## src/rtl/random_delay_arm_if.sv

```systemverilog
// -----------------------------------------------------------------------------
// random_delay_arm_if
// Signal bundle between the reaction-timer controller and random_delay_arm.
//   r        [11:0] pseudo-random word from the LFSR stage
//   start           single-cycle start request
//   press           single-cycle player button press
//   busy            high while arming or showing GO
//   go              GO indication for the reaction counter
//   foul            false start flag (press while arming)
//   delay_ms [12:0] delay of the current/last round in ms
// modport master : drives r/start/press, observes the status outputs
// modport slave  : the random_delay_arm side
// -----------------------------------------------------------------------------
`timescale 1ns/1ps
interface random_delay_arm_if;
  logic [11:0] r;
  logic        start;
  logic        press;
  logic        busy;
  logic        go;
  logic        foul;
  logic [12:0] delay_ms;

  modport master (
    output r, start, press,
    input  busy, go, foul, delay_ms
  );

  modport slave (
    input  r, start, press,
    output busy, go, foul, delay_ms
  );
endinterface

```

## src/rtl/random_delay_arm.sv

```systemverilog
// -----------------------------------------------------------------------------
// random_delay_arm
// Turns a latched pseudo-random word into a randomized GO instant. An accepted
// start loads MIN_MS + r ms, a millisecond prescaler counts the wait down, and
// GO is raised when it runs out. A press while waiting is a false start.
//
// Ports:
//   clk50M  in   system clock
//   rst_n   in   asynchronous active-low reset
//   bus     slave modport of random_delay_arm_if (r/start/press in,
//                busy/go/foul/delay_ms out, all outputs registered)
// Parameters:
//   CLK_PER_MS  clock cycles per millisecond tick (>= 2)
//   MIN_MS      fixed minimum delay in ms (MIN_MS + 4095 must fit 13 bits)
//   TIMEOUT_MS  GO timeout in ms, active only with the macro below
// Optional feature macro: RANDOM_DELAY_ARM_TIMEOUT_EN
//   defined   : GO returns to IDLE after TIMEOUT_MS without a press
//   undefined : GO holds until press or reset
// -----------------------------------------------------------------------------
`timescale 1ns/1ps
module random_delay_arm #(
  parameter int CLK_PER_MS = 50000,
  parameter int MIN_MS     = 1000,
  parameter int TIMEOUT_MS = 3000
) (
  input  logic               clk50M,
  input  logic               rst_n,
  random_delay_arm_if.slave  bus
);

  localparam int              PW         = (CLK_PER_MS > 1) ? $clog2(CLK_PER_MS) : 1;
  localparam logic [PW-1:0]   PRESC_LAST = PW'(CLK_PER_MS - 1);
  localparam logic [12:0]     MIN_MS_C   = 13'(MIN_MS);

  // Elaboration-time parameter sanity checks
  if (CLK_PER_MS < 2) begin : g_bad_clk_per_ms
    $error("random_delay_arm: CLK_PER_MS must be >= 2");
  end
  if ((MIN_MS < 0) || (MIN_MS + 4095 > 8191)) begin : g_bad_min_ms
    $error("random_delay_arm: MIN_MS + 4095 must fit in 13 bits");
  end
  if ((TIMEOUT_MS < 1) || (TIMEOUT_MS > 8191)) begin : g_bad_timeout_ms
    $error("random_delay_arm: TIMEOUT_MS must be 1..8191");
  end

  typedef enum logic [1:0] {
    ST_IDLE = 2'd0,
    ST_ARM  = 2'd1,
    ST_GO   = 2'd2,
    ST_FOUL = 2'd3
  } state_t;

  state_t          r_state;
  state_t          w_next_state;
  logic [PW-1:0]   r_presc;
  logic [12:0]     r_remain;
  logic [12:0]     r_delay_ms;
  logic            r_busy;
  logic            r_go;
  logic            r_foul;
  logic            w_busy;
  logic            w_go;
  logic            w_foul;
  logic            w_start_ok;
  logic            w_wrap;
  logic [12:0]     w_sum;

  // Only IDLE and FOUL accept a start; ARM/GO ignore it
  assign w_start_ok = bus.start && ((r_state == ST_IDLE) || (r_state == ST_FOUL));
  assign w_wrap     = (r_presc == PRESC_LAST);
  // 13-bit sum; parameter checks guarantee it cannot overflow
  assign w_sum      = MIN_MS_C + {1'b0, bus.r};

`ifdef RANDOM_DELAY_ARM_TIMEOUT_EN
  localparam logic [12:0] TIMEOUT_C = 13'(TIMEOUT_MS);
  logic [12:0] r_tmo;
  logic        w_tmo_expire;

  // Expiry is the wrap that would take the timeout count from 1 to 0
  assign w_tmo_expire = (r_state == ST_GO) && w_wrap && (r_tmo == 13'd1);

  // GO timeout counter: loaded on GO entry, decremented per ms tick in GO
  always_ff @(posedge clk50M or negedge rst_n) begin
    if (!rst_n) begin
      r_tmo <= 13'd0;
    end else if ((r_state != ST_GO) && (w_next_state == ST_GO)) begin
      r_tmo <= TIMEOUT_C;
    end else if ((r_state == ST_GO) && w_wrap && (r_tmo != 13'd0)) begin
      r_tmo <= r_tmo - 13'd1;
    end else begin
      r_tmo <= r_tmo;
    end
  end
`endif

  // State register
  always_ff @(posedge clk50M or negedge rst_n) begin
    if (!rst_n) begin
      r_state <= ST_IDLE;
    end else begin
      r_state <= w_next_state;
    end
  end

  // Next-state logic; press has priority over the GO transition in ARM
  always_comb begin
    w_next_state = r_state;
    case (r_state)
      ST_IDLE: begin
        if (bus.start) w_next_state = ST_ARM;
        else           w_next_state = ST_IDLE;
      end
      ST_ARM: begin
        if (bus.press)                             w_next_state = ST_FOUL;
        else if (r_remain == 13'd0)                w_next_state = ST_GO;
        else if (w_wrap && (r_remain == 13'd1))    w_next_state = ST_GO;
        else                                       w_next_state = ST_ARM;
      end
      ST_GO: begin
        if (bus.press)         w_next_state = ST_IDLE;
`ifdef RANDOM_DELAY_ARM_TIMEOUT_EN
        else if (w_tmo_expire) w_next_state = ST_IDLE;
`endif
        else                   w_next_state = ST_GO;
      end
      ST_FOUL: begin
        if (bus.start) w_next_state = ST_ARM;
        else           w_next_state = ST_FOUL;
      end
      default: w_next_state = ST_IDLE;
    endcase
  end

  // Output decode from the next state so the registered outputs track the state
  always_comb begin
    w_busy = 1'b0;
    w_go   = 1'b0;
    w_foul = 1'b0;
    case (w_next_state)
      ST_IDLE: begin
        w_busy = 1'b0;
        w_go   = 1'b0;
        w_foul = 1'b0;
      end
      ST_ARM: begin
        w_busy = 1'b1;
        w_go   = 1'b0;
        w_foul = 1'b0;
      end
      ST_GO: begin
        w_busy = 1'b1;
        w_go   = 1'b1;
        w_foul = 1'b0;
      end
      ST_FOUL: begin
        w_busy = 1'b0;
        w_go   = 1'b0;
        w_foul = 1'b1;
      end
      default: begin
        w_busy = 1'b0;
        w_go   = 1'b0;
        w_foul = 1'b0;
      end
    endcase
  end

  // Registered outputs
  always_ff @(posedge clk50M or negedge rst_n) begin
    if (!rst_n) begin
      r_busy <= 1'b0;
      r_go   <= 1'b0;
      r_foul <= 1'b0;
    end else begin
      r_busy <= w_busy;
      r_go   <= w_go;
      r_foul <= w_foul;
    end
  end

  // Millisecond prescaler: restarts on accepted start, runs in ARM and GO
  always_ff @(posedge clk50M or negedge rst_n) begin
    if (!rst_n) begin
      r_presc <= '0;
    end else if (w_start_ok) begin
      r_presc <= '0;
    end else if ((r_state == ST_ARM) || (r_state == ST_GO)) begin
      r_presc <= w_wrap ? '0 : (r_presc + PW'(1));
    end else begin
      r_presc <= '0;
    end
  end

  // Remaining-ms counter and latched delay, both loaded only on accepted start
  always_ff @(posedge clk50M or negedge rst_n) begin
    if (!rst_n) begin
      r_remain   <= 13'd0;
      r_delay_ms <= 13'd0;
    end else if (w_start_ok) begin
      r_remain   <= w_sum;
      r_delay_ms <= w_sum;
    end else if ((r_state == ST_ARM) && w_wrap && (r_remain != 13'd0)) begin
      r_remain   <= r_remain - 13'd1;
      r_delay_ms <= r_delay_ms;
    end else begin
      r_remain   <= r_remain;
      r_delay_ms <= r_delay_ms;
    end
  end

  assign bus.busy     = r_busy;
  assign bus.go       = r_go;
  assign bus.foul     = r_foul;
  assign bus.delay_ms = r_delay_ms;

endmodule
```

## src/flat_wrapper.sv

```systemverilog
// flat-port wrapper written by rule: the top's interface ports become plain ports
module random_delay_arm_flat 
#(
  parameter int CLK_PER_MS = 50000,
  parameter int MIN_MS     = 1000,
  parameter int TIMEOUT_MS = 3000
)
  (clk50M, rst_n, bus_r, bus_start, bus_press, bus_busy, bus_go, bus_foul, bus_delay_ms);
  random_delay_arm_if bus_i ();
  input  logic clk50M;
  input  logic rst_n;
  input wire logic [$bits(bus_i.r)-1:0] bus_r;
  input wire logic [$bits(bus_i.start)-1:0] bus_start;
  input wire logic [$bits(bus_i.press)-1:0] bus_press;
  output wire logic [$bits(bus_i.busy)-1:0] bus_busy;
  output wire logic [$bits(bus_i.go)-1:0] bus_go;
  output wire logic [$bits(bus_i.foul)-1:0] bus_foul;
  output wire logic [$bits(bus_i.delay_ms)-1:0] bus_delay_ms;
  assign bus_i.r = bus_r;
  assign bus_i.start = bus_start;
  assign bus_i.press = bus_press;
  assign bus_busy = bus_i.busy;
  assign bus_go = bus_i.go;
  assign bus_foul = bus_i.foul;
  assign bus_delay_ms = bus_i.delay_ms;
  random_delay_arm #(.CLK_PER_MS(CLK_PER_MS), .MIN_MS(MIN_MS), .TIMEOUT_MS(TIMEOUT_MS)) u_core (.clk50M(clk50M), .rst_n(rst_n), .bus(bus_i));
endmodule
```

## config.mk

```make
export PLATFORM = ihp-sg13g2
export DESIGN_NAME = random_delay_arm_flat
export DESIGN_NICKNAME = d
export VERILOG_FILES = /design/src/rtl/random_delay_arm_if.sv /design/src/rtl/random_delay_arm.sv /design/src/flat_wrapper.sv
export SDC_FILE = /design/constraint.sdc
export NUM_CORES = 1
export LEC_CHECK = 0
export BUFFER_PORTS_ARGS = -buffer_cell sg13g2_buf_2
export CORE_UTILIZATION = 35
export CTS_CLUSTER_DIAMETER = 30
export CTS_CLUSTER_SIZE = 6
export DETAILED_ROUTE_END_ITERATION = 16
export MAX_ROUTING_LAYER = Metal4
export SYNTH_ARGS = -nofsm -noshare
export SYNTH_HDL_FRONTEND = slang
export SYNTH_SLANG_ARGS = --single-unit
```

## constraint.sdc

```tcl
create_clock -name clk50M -period 2.2 [get_ports clk50M]
set_input_delay 0.44 -clock clk50M [delete_from_list [all_inputs] [get_ports clk50M]]
set_output_delay 0.44 -clock clk50M [all_outputs]
set_load 0.005 [all_outputs]
```

# Word-level counts from Yosys, hierarchy flattened
# Index checks and enable logic that the tools add are counted.
# totals
register_bits,47
out_inout_bits,16
word_cells,48
# classes
addsub,3
n_eq_ne,8
mux,15
n_reduce_logical,15
# ops
cell,count
two-way mux 16 bit,3
two-way mux 13 bit,2
"adder 16 x 1 -> 16 bit, second input constant",1
"== test 16 bit, second input constant",1
"adder 10 x 12 -> 13 bit, first input constant",1
"== test 13 x 1 -> 1 bit, second input constant",1
logical NOT 13 bit,1
nonzero test 13 bit,1
"subtractor 13 x 1 -> 13 bit, second input constant",1
two-way mux 2 bit,5
"== test 2 bit, second input constant",4
case mux 2 bit (4 select lines),1
case mux 1 bit (2 select lines),3
OR reduction 3 bit,2
"== test 2 x 1 -> 1 bit, second input constant",2
logical AND 1 bit,4
logical NOT 2 bit,2
OR reduction 2 bit,2
logical OR 1 bit,2
nonzero test 2 bit,1
two-way mux 1 bit,1

# Logic depth before layout (Yosys ltp)
# Gate-level depths: netlist of run 1.
# depth
ltp_word,9
mapped_depth,6
mapped_depth_nobuf,5

# Worst setup path after synthesis of run 1
# Ideal clock, no wire load.
# synth_path
path_kind,reg-to-reg
start,register u_core.r_presc[0]
end,register u_core.r_remain[8]
setup_ps,128
arrival_ps,1084
slack_ps,988
stages_incl_launch_ff,6
path_buffers,0
period_less_slack_ps,1212
cell_sequence,dfrbpq_1 and4_2 nand3_1 nor4_2 and4_1 nor4_2
# synth_via
elab_chain_len,4
# synth_lines
item,line_no,source
start: declaration,random_delay_arm.sv:55,logic [PW-1:0] r_presc;
start signal: assignment,random_delay_arm.sv:188,r_presc <= w_wrap ? '0 : (r_presc + PW'(1));
== test 16 bit,random_delay_arm.sv:70,assign w_wrap = (r_presc == PRESC_LAST);
logical AND 1 bit (2 in series),random_delay_arm.sv:202,end else if ((r_state == ST_ARM) && w_wrap && (r_remain != 13'd0)) begin
nonzero test 2 bit (no line),n/a,
end signal: assignment,random_delay_arm.sv:200,r_remain <= w_sum;
end signal: assignment,random_delay_arm.sv:203,r_remain <= r_remain - 13'd1;
end signal: assignment,random_delay_arm.sv:206,r_remain <= r_remain;
end: declaration,random_delay_arm.sv:56,logic [12:0] r_remain;
# Every way passes these cells.
# A chain may end at the register's enable or synchronous reset.

# Final worst setup path of run 1
# layout_path
start,register u_core.r_presc[0]
end,register u_core.r_remain[5]
# Same word-level chain as after synthesis.

==> results of run 1 <==
==> per-layer routing <==
metal | vias to the layer above | wire length, um | track usage (%)
Metal4 | 0 | 127 | 0
Metal5 | - | 0 | -
Metal2 | 895 | 3861 | 12.54
Metal3 | 34 | 3569 | 8.495
Metal1 | 1063 | - | -
==> area by class of cell <==
| type | instances | area share, % |
|---|---|---|
| multi-input combinational | 190 | 39.87 |
| inverter | 21 | 2.324 |
| clock inverter | 1 | 0.1107 |
| clock buffer | 9 | 2.656 |
| timing repair buffer | 48 | 8.226 |
| sequential | 47 | 46.81 |
==> kinds of logic (layout without fill, tap and decap cells) <==
logic type / Yosys count / count (layout) / synth area share, %
AOI/OAI and AO/OA: 30 / 30 / 7.151
xor gates and xnor gates: 19 / 19 / 6.212
buffers and inverters: 29 / 79 / 3.964
DFF: 47 / 47 / 51.86
muxes: 2 / 2 / 0.8173
and+or+nand+nor: 139 / 139 / 30.00
==> sequential cells by signal, summed over array words and instances, names as in the netlist <==
signal and flops:
u_core.r_remain 13, u_core.r_state 2, u_core.bus.busy 1, u_core.r_presc 16
u_core.bus.delay_ms 13, u_core.bus.foul 1, u_core.bus.go 1
==> stage by stage <==
stage	cell area [um^2]	hold WS, ns	cells
after floorplan	4440	0.2735	266
after global placement	4783	0.2795	306
after detailed placement	4783	0.2835	306
after CTS	4919	0.3020	316
after global routing	4919	0.3250	316
final	4919	0.2978	316
==> critical path, stage by stage (launching register included) <==
cell and delay, ns:
dfrbpq_1 0.24, and4_2 0.23, nand3_1 0.15, nor3_1 0.27
buf_1 0.21, and4_1 0.19, o21ai_1 0.06
==> worst max path at each step <==
stage / slack (ns) / depth (start not counted) / end
floorplan: 0.99 / 5 / u_core.r_remain[8]
global placement: 0.82 / 6 / u_core.r_remain[5]
detailed placement: 0.77 / 6 / u_core.r_remain[5]
CTS: 0.76 / 6 / u_core.r_remain[5]
global route: 0.62 / 6 / u_core.r_remain[4]
finish: 0.74 / 6 / u_core.r_remain[5]
==> Yosys cell counts, types with 6 or more instances <==
cell	instances	share of area, %
xor2_1	7	2.3
nand4_1	8	2.0
buf_1	6	0.98
nand2_1	14	2.3
nand3b_1	6	1.7
nor3_1	22	4.5
nor2b_1	6	1.2
xnor2_1	12	3.9
and2_1	7	1.4
a21oi_1	12	2.5
nand3_1	12	2.5
dfrbpq_1	47	52
o21ai_1	7	1.4
nor4_1	6	1.5
a21o_1	6	1.7
nor2_1	35	5.7
inv_1	21	2.6
==> power by group through the flow <==
| stage | logic [uW] | clock network [uW] | registers, uW |
|---|---|---|---|
| CTS | 274 | 348 | 1370 |
| finish | 268 | 337 | 1370 |
| detailed placement | 273 | 0 | 1390 |
| floorplan | 162 | 0 | 1370 |
| global route | 307 | 379 | 1380 |
| global placement | 267 | 0 | 1380 |
==> metrics, run 1 <==
chip width=147.6 um; Area Overhead vs Synth=10.79%; P_leak=0.4765 uW; P_int=1583 uW; Starting Density=36.06%; routed via count=1992; Worst Path Arrival=1.58 ns; #FFs+latches synth=47; IO buf count=31; routed wire length=7.558 mm; post-CTS setup buffer count=0; Cell variety after synth=28; Worst Hold Endpoint=u_core.bus.delay_ms[6]; post-CTS sizing=0; Register Area=2302 um^2; clock root buffer=buf_4; clock share of power=17.1%; worst setup path category=reg2reg; Sw Ratio=19.85%; # H-tree levels=3; Hold Path Class=reg2reg; Syn Inst Count=266; most frequent cells in the layout=47 x dfrbpq_1, 35 x nor2_1, 31 x buf_2, 22 x inv_1, 22 x nor3_1; pre-CTS setup slack=0.7672 ns; multi-input logic area=1961 um^2; Worst setup startpoint=u_core.r_presc[0]; tapcell count=0; grt total ovfl=0; setup_tns=0 ns; routed length per placed instance=23.92 um; register area share after synthesis=51.86%; FILL cells=788; Slew @ Worst Pin=0.3034 ns; hold buffer count at cts=0; Fin. Hold Viols=0; unrepaired setup endpoints after global routing=no; Die Y=147.6 um; total CTS buffers=9; DRT Pass-1 Iters=4; final number of max-transition violations=0; Min Clock Period, post-route=1.456 ns; Comb power frac=13.6%; commonest non-fill, non-tap cell in the layout=dfrbpq_1; area of the die=21790 um^2; Mapped Avg Cell Area=16.69 um^2; Sw Pwr=392.4 uW; Placer Congestion=0.6196; core box area=12310 um^2; Core Rows=29; CTS tree=done; Worst VDD drop=3820 uV; vias in the first global route=2128; Flop pwr share=69.4%; cell area after synthesis=4440 um^2; Max-Cap Viols=0; largest net degree at the start of global routing=9; share of layout cells above drive strength 1=14.56%; Final Worst Setup Slack=0.7440 ns; DRC viols=0; Final Util=39.95%; Worst-Skew Late Latency=0.24 ns; reg-to-reg critical path startpoint=u_core.r_presc[0]; # nets final=333; diode count=0; DR vias/cell=6.304; Final ANT Viol Nets=0; CTS max path bufs=2; status=finished clean; pins over their fanout limit=0; Yosys warning count=1; power density over cell area=401.8 nW/um^2; CP startpoint kind=flop; first-pass GRT wire length=12.73 mm; clock sink count=47; CP Max Fanout=7; I/O pin cnt=32; final setup fails=0; Final HPWL DP=5.906 mm; total chip power=1976 uW; WHS Path Cells=2; Max Freq=686.8 MHz; gr usage total=7.148%; Slew headroom=87.90%; r2r endpoint=u_core.r_remain[5]; Layout Skew=0.007297 ns; initial antenna violation count=0; Critical Path Sink Type=flop; hold_sp=u_core.bus.delay_ms[6]; Reg clk slew, reported paths=0.05 ns; cell count of the worst reg-to-reg path=6; Critical Path RT=2.33 ns; flop2flop setup slack=0.74 ns; syn_nets=282; Synth Flop Type=dfrbpq_1; 1st-iter DRT viols=91; period utilization=66.18%
Note: power is estimated with default switching activity, not from simulation.
==> run 2, diff against run 1 <==
Clock period 2.2 ns to 1.2 ns, I/O delays scaled along.
==> run 2 against run 1 <==
The run now ends with setup timing unresolved. Clock power up 85%. Sequential power up 81%. Worst setup slack worse by 0.75 ns. Clock skew up 0.0022 ns. Non-clock buffer count up 62. Sequential cell count unchanged. Core utilization up 4.7 points. Total power up 89%. Critical path depth up 1. Hold slack worse by 0.11 ns. Critical path type unchanged. Largest cell class unchanged.
==> metrics, run 2 (synthesis results as in run 1) <==
status=complete, but fails checks; failing checks=setup timing; Reg with most FFs=u_core.r_presc; worst setup path category=reg2reg; gr usage total=7.430% (+0.28 points); Critical Path Sink Type=flop; Max-Cap Viols=0 (unchanged); most frequent cells in the layout=64 x buf_1, 42 x buf_2, 41 x dfrbpq_1, 33 x nor2_1, 22 x inv_1; Area Overhead vs Synth=23.95%; CP max-delay cell=and4_2; largest net degree at the start of global routing=9 (unchanged); area of the die=21790 um^2 (unchanged); final instance area=5503 um^2 (+12%); clock share of power=16.7% (-0.4 points); Placer Congestion=0.6178 (-0.29%); tapcell count=0 (unchanged); DRT Pass-1 Iters=4 (unchanged); Hold WS=0.1852 ns (-0.1125 ns); routed wire length=8.262 mm (+9.3%); Final HPWL DP=6.280 mm (+6.3%); sequence of cells on the critical path=and4_2 > nand3_1 > buf_1 > nor4_2 > buf_4 > nor3_1 > nor4_1; Slew @ Worst Pin=0.2213 ns (-0.08213 ns); Worst Path Arrival=1.29 ns (-0.29 ns); hold buffer count at cts=0 (unchanged); Critical Path RT=1.29 ns (-1.04 ns); IO buf count=31 (unchanged); Final Util=44.70% (+4.7 points); final number of max-transition violations=0 (unchanged); final setup fails=1 (+1); Comb power frac=16.9% (+3.3 points); diode count=0 (unchanged); Die Y=147.6 um (unchanged); I/O pin cnt=32 (unchanged); Worst VDD drop=7611 uV (+99%); CTS max path bufs=2 (unchanged); Slew headroom=91.17% (+3.3 points); Flop pwr share=66.4% (-3.0 points); clock root buffer=buf_4; Final ANT Viol Nets=0 (unchanged); chip width=147.6 um (unchanged); Final Worst Setup Slack=-0.001105 ns (-0.7452 ns); Reg clk slew, reported paths=0.05 ns (about the same); P_int=2973 uW (+88%); # H-tree levels=3 (unchanged); flop2flop setup slack=-0.001 ns (-0.75 ns); CP Max Fanout=8 (+1); vias in the first global route=2321 (+9.1%); power density over cell area=678.9 nW/um^2 (+69%); commonest non-fill, non-tap cell in the layout=buf_1; routed via count=2201 (+10%); grt total ovfl=0 (unchanged); Largest register FFs=16 (unchanged); CTS tree=done; Hold Path Class=in2reg; Fin. Hold Viols=0 (unchanged); pins over their fanout limit=0 (unchanged); core box area=12310 um^2 (unchanged); P_leak=0.4444 uW (-6.7%); first-pass GRT wire length=13.26 mm (+4.2%); DR vias/cell=5.823 (-7.6%); clock sink count=47 (unchanged); peak per-stage delay on the critical path=0.21 ns (-0.06 ns); Layout Skew=0.009516 ns (+0.002219 ns); total chip power=3736 uW (+89%); 1st-iter DRT viols=85 (-6.6%); # nets final=395 (+19%); unrepaired setup endpoints after global routing=yes; period utilization=100.1% (+34 points); Sw Pwr=762.4 uW (+94%); share of layout cells above drive strength 1=20.37% (+5.8 points); Max Freq=832.6 MHz (+21%); Core Rows=29 (unchanged); Worst-Skew Late Latency=0.24 ns (about the same); CP startpoint kind=flop; total CTS buffers=9 (unchanged); Starting Density=36.06% (unchanged); Min Clock Period, post-route=1.201 ns (-0.2548 ns); Post-DP Area=5135 um^2 (+7.4%); routed length per placed instance=21.86 um (-8.6%); DRC viols=0 (unchanged); initial antenna violation count=0 (unchanged); Sw Ratio=20.41% (+0.55 points)
-- run 2: changes by cell type in the layout (fill, tap and decap cells not counted), moves of 3 or more --
| cell | delta |
|---|---|
| buf_1 | +47 |
| buf_2 | +11 |
| dfrbpq_1 | -6 |
| dfrbpq_2 | +6 |
| buf_4 | +3 |
| nor4_1 | -3 |
| nor4_2 | +3 |
-- run 2: what timing repair did --
| item | 4_1_cts | 5_1_grt |
|---|---|---|
| pin swaps | 0 | 21 |
| hold endpoints to repair | 0 | 0 |
| gates resized for setup | 2 | 22 |
| setup buffers | 0 | 17 |
| cloned | 0 | 0 |
| endpoints found under the setup margin | 2 | 28 |
-- run 2: worst paths after layout --
path	end	from	cells past startpoint
max in group asynchronous	u_core.r_presc[8]	rst_n	3
min in group asynchronous	u_core.r_remain[11]	rst_n	1
min	u_core.bus.delay_ms[0]	bus_r[0]	3
min reg2reg	u_core.bus.delay_ms[3]	u_core.bus.delay_ms[3]	2
max reg2reg	u_core.r_remain[9]	u_core.r_presc[3]	7
max	u_core.r_remain[9]	u_core.r_presc[3]	7
-- run 2: routing by layer --
layer,GRT usage [%],part of all wire (%),routed length (um),vias to the layer above
Metal5,-,0,0,-
Metal3,8.981,46,3778,27
Metal4,0,1.2,100,0
Metal2,12.83,53,4382,986
Metal1,-,-,-,1188
-- run 2: critical path, delay by kind of cell (launching register included) --
family / cells / cell delay [ns]
buffers and inverters: 2 / 0.26
and+or+nand+nor: 5 / 0.63
DFF: 1 / 0.18
-- run 2: stage by stage --
stage                      TNS [ns]  setup slack (ns)  cells
after floorplan                   0          0.001090    266
after global placement            0           0.02183    351
after detailed placement   -0.05973          -0.03668    351
after CTS                         0          0.003994    361
after global routing        -0.8455           -0.1126    378
final                     -0.001105         -0.001105    378
-- run 2: final cells by class --
| type | count | area [um^2] |
|---|---|---|
| Timing Repair Buffer | 110 | 912.6 |
| Inverter | 21 | 114.3 |
| Multi-Input combinational cell | 190 | 2027 |
| Clock inverter | 1 | 5.443 |
| Clock buffer | 9 | 130.6 |
| Fill cell | 773 | 6809 |
| Sequential cell | 47 | 2313 |
-- run 2: power groups by stage --
| stage | registers (uW) | logic (uW) | clock network, uW |
|---|---|---|---|
| 2_1_floorplan | 2510 | 297 | 0 |
| 3_3_place_gp | 2500 | 585 | 0 |
| 3_5_place_dp | 2500 | 597 | 0 |
| 4_1_cts | 2470 | 603 | 640 |
| 5_1_grt | 2500 | 712 | 701 |
| 6_report | 2480 | 630 | 625 |
==> run 3, diff against run 2 <==
Clock period 1.2 ns to 1.3 ns, I/O delays scaled along.
==> run 3 against run 2 <==
The flow now finishes without violations. Non-clock buffer count fell by 27. Worst setup slack improved by 0.049 ns. Cell count fell by 7.1%. Critical path depth did not move. Sequential power fell by 7%. Sequential cell count did not move. Clock-buffer cell count did not move. Core utilization fell by 2.0 points. Via count fell by 3.7%. First-iteration DRC count rose by 64%. Largest cell class unchanged. Largest power group unchanged.
==> metrics, run 3 (synthesis results as in run 1) <==
status=finished clean; Critical Path Sink Type=flop; clock share of power=16.7% (about the same); CP Max Fanout=4 (-4); routed wire length=8.107 mm (-1.9%); final setup fails=0 (-1); tapcell count=0 (unchanged); Register Area=2306 um^2 (-0.31%); Worst Path Arrival=1.36 ns (+0.07 ns); Max Freq=798.8 MHz (-4.1%); Layout Cells excl Fill=351 (-7.1%); commonest non-fill, non-tap cell in the layout=dfrbpq_1; unrepaired setup endpoints after global routing=yes; CTS tree=done; CP startpoint kind=flop; largest net degree at the start of global routing=9 (unchanged); pre-CTS setup slack=0.02091 ns (+0.05760 ns); DP Cell Count=331 (-5.7%); period utilization=96.30% (-3.8 points); hold buffer count at cts=0 (unchanged); Metal3 Wirelength=3.708 mm (-1.9%); DR vias/cell=6.037 (+3.7%); DRC viols=0 (unchanged); Slew @ Worst Pin=0.2363 ns (+0.01498 ns); Slew headroom=90.58% (-0.60 points); core box area=12310 um^2 (unchanged); WHS Path Cells=3 (unchanged); Fin. Hold Viols=0 (unchanged); Placer Congestion=0.6181 (about the same); wl on Metal2=4.221 mm (-3.7%); Sw Ratio=19.93% (-0.48 points); pins over their fanout limit=0 (unchanged); Final ANT Viol Nets=0 (unchanged); P_leak=0.4565 uW (+2.7%); Final Worst Setup Slack=0.04812 ns (+0.04922 ns); DR WL Metal4=178 um (+78%); Largest register FFs=16 (unchanged); Worst-Skew Late Latency=0.23 ns (about the same); routed length per placed instance=23.10 um (+5.7%); Final Util=42.69% (-2.0 points); DRT Pass-1 Iters=4 (unchanged); Reg with most FFs=u_core.r_presc; Starting Density=36.06% (unchanged); chip width=147.6 um (unchanged); P_int=2704 uW (-9.0%); Reg clk slew, reported paths=0.04 ns (about the same); clock sink count=47 (unchanged); area of the die=21790 um^2 (unchanged); Area Overhead vs Synth=18.39%; first-pass GRT wire length=12.83 mm (-3.3%); Critical Path RT=1.41 ns (+0.12 ns); # H-tree levels=3 (unchanged); # nets final=368 (-6.8%); Max-Cap Viols=0 (unchanged); Worst VDD drop=4669 uV (-39%); FILL cells=783 (+1.3%); grt total ovfl=0 (unchanged); final number of max-transition violations=0 (unchanged); 1st-iter DRT viols=139 (+64%); Final HPWL DP=6.072 mm (-3.3%); total CTS buffers=9 (unchanged); Min Clock Period, post-route=1.252 ns (+0.05078 ns); Core Rows=29 (unchanged); clock root buffer=buf_4; vias in the first global route=2192 (-5.6%); Sw Pwr=673.2 uW (-12%); I/O pin cnt=32 (unchanged); Flop pwr share=68.4% (+2.0 points); power density over cell area=642.6 nW/um^2 (-5.3%); multi-input logic area=1994 um^2 (-1.6%); IO buf count=31 (unchanged); diode count=0 (unchanged); CTS max path bufs=2 (unchanged); Layout Skew=0.004106 ns (-0.005410 ns); most frequent cells in the layout=45 x dfrbpq_1, 40 x buf_2, 40 x buf_1, 35 x nor2_1, 22 x inv_1; initial antenna violation count=0 (unchanged); gr usage total=7.206% (-0.22 points); Comb power frac=14.9% (-2.0 points); setup_tns=0 ns (+0.001105 ns); Hold Path Class=in2reg; cell count of the worst reg-to-reg path=7 (unchanged); share of layout cells above drive strength 1=18.23% (-2.1 points); routed via count=2119 (-3.7%); worst setup path category=reg2reg; Die Y=147.6 um (unchanged)
## run 3: critical path: stages, from the launching register on
cell	delay (ns)
dfrbpq_1	0.19
buf_1	0.11
nand4_1	0.13
buf_2	0.12
nor4_2	0.21
nand4_1	0.17
xor2_1	0.14
nor2_1	0.06
## run 3: through the flow
stage	hold WS (ns)	power [uW]	area, um^2
after floorplan	0.2735	2595	4440
final	0.2188	3378	5256
after global routing	0.1973	3546	5256
after detailed placement	0.2801	2832	4981
after CTS	0.2062	3404	5117
after global placement	0.2809	2820	4981
## run 3: area by class of cell
type                    instances  share of cell area [%]
flip-flops and latches         47                   43.87
clock inverters                 1                  0.1036
inverters                      21                   2.175
multi-input cells             190                   37.94
repair buffers                 83                   13.43
clock buffers                   9                   2.485
## run 3: timing repair
action                                  in CTS  in global routing
endpoints found under the setup margin       0                 14
setup buffers                                0                 10
gates resized for setup                      0                 10
## run 3: power groups by stage
stage	sequential [uW]	combinational, uW	clock, uW
finish	2310	504	565
global route	2330	572	648
CTS	2300	510	593
detailed placement	2330	507	0
global placement	2320	501	0
floorplan	2320	274	0
## run 3: layer usage
| metal | track usage, % | up-vias | share of wire [%] |
|---|---|---|---|
| Metal2 | 12.58 | 948 | 52 |
| Metal5 | - | - | 0 |
| Metal1 | - | 1135 | - |
| Metal3 | 8.608 | 36 | 46 |
| Metal4 | 0 | 0 | 2.2 |
## run 3: final timing paths
path                       slack [ns]                    from                endpoint
max                              0.05       u_core.r_presc[1]      u_core.r_presc[15]
min                              0.22                bus_r[0]  u_core.bus.delay_ms[0]
max reg2reg                      0.05       u_core.r_presc[1]      u_core.r_presc[15]
min reg2reg                      0.30  u_core.bus.delay_ms[8]  u_core.bus.delay_ms[8]
max in group asynchronous        0.70                   rst_n  u_core.bus.delay_ms[0]
min in group asynchronous        0.41                   rst_n       u_core.r_state[0]
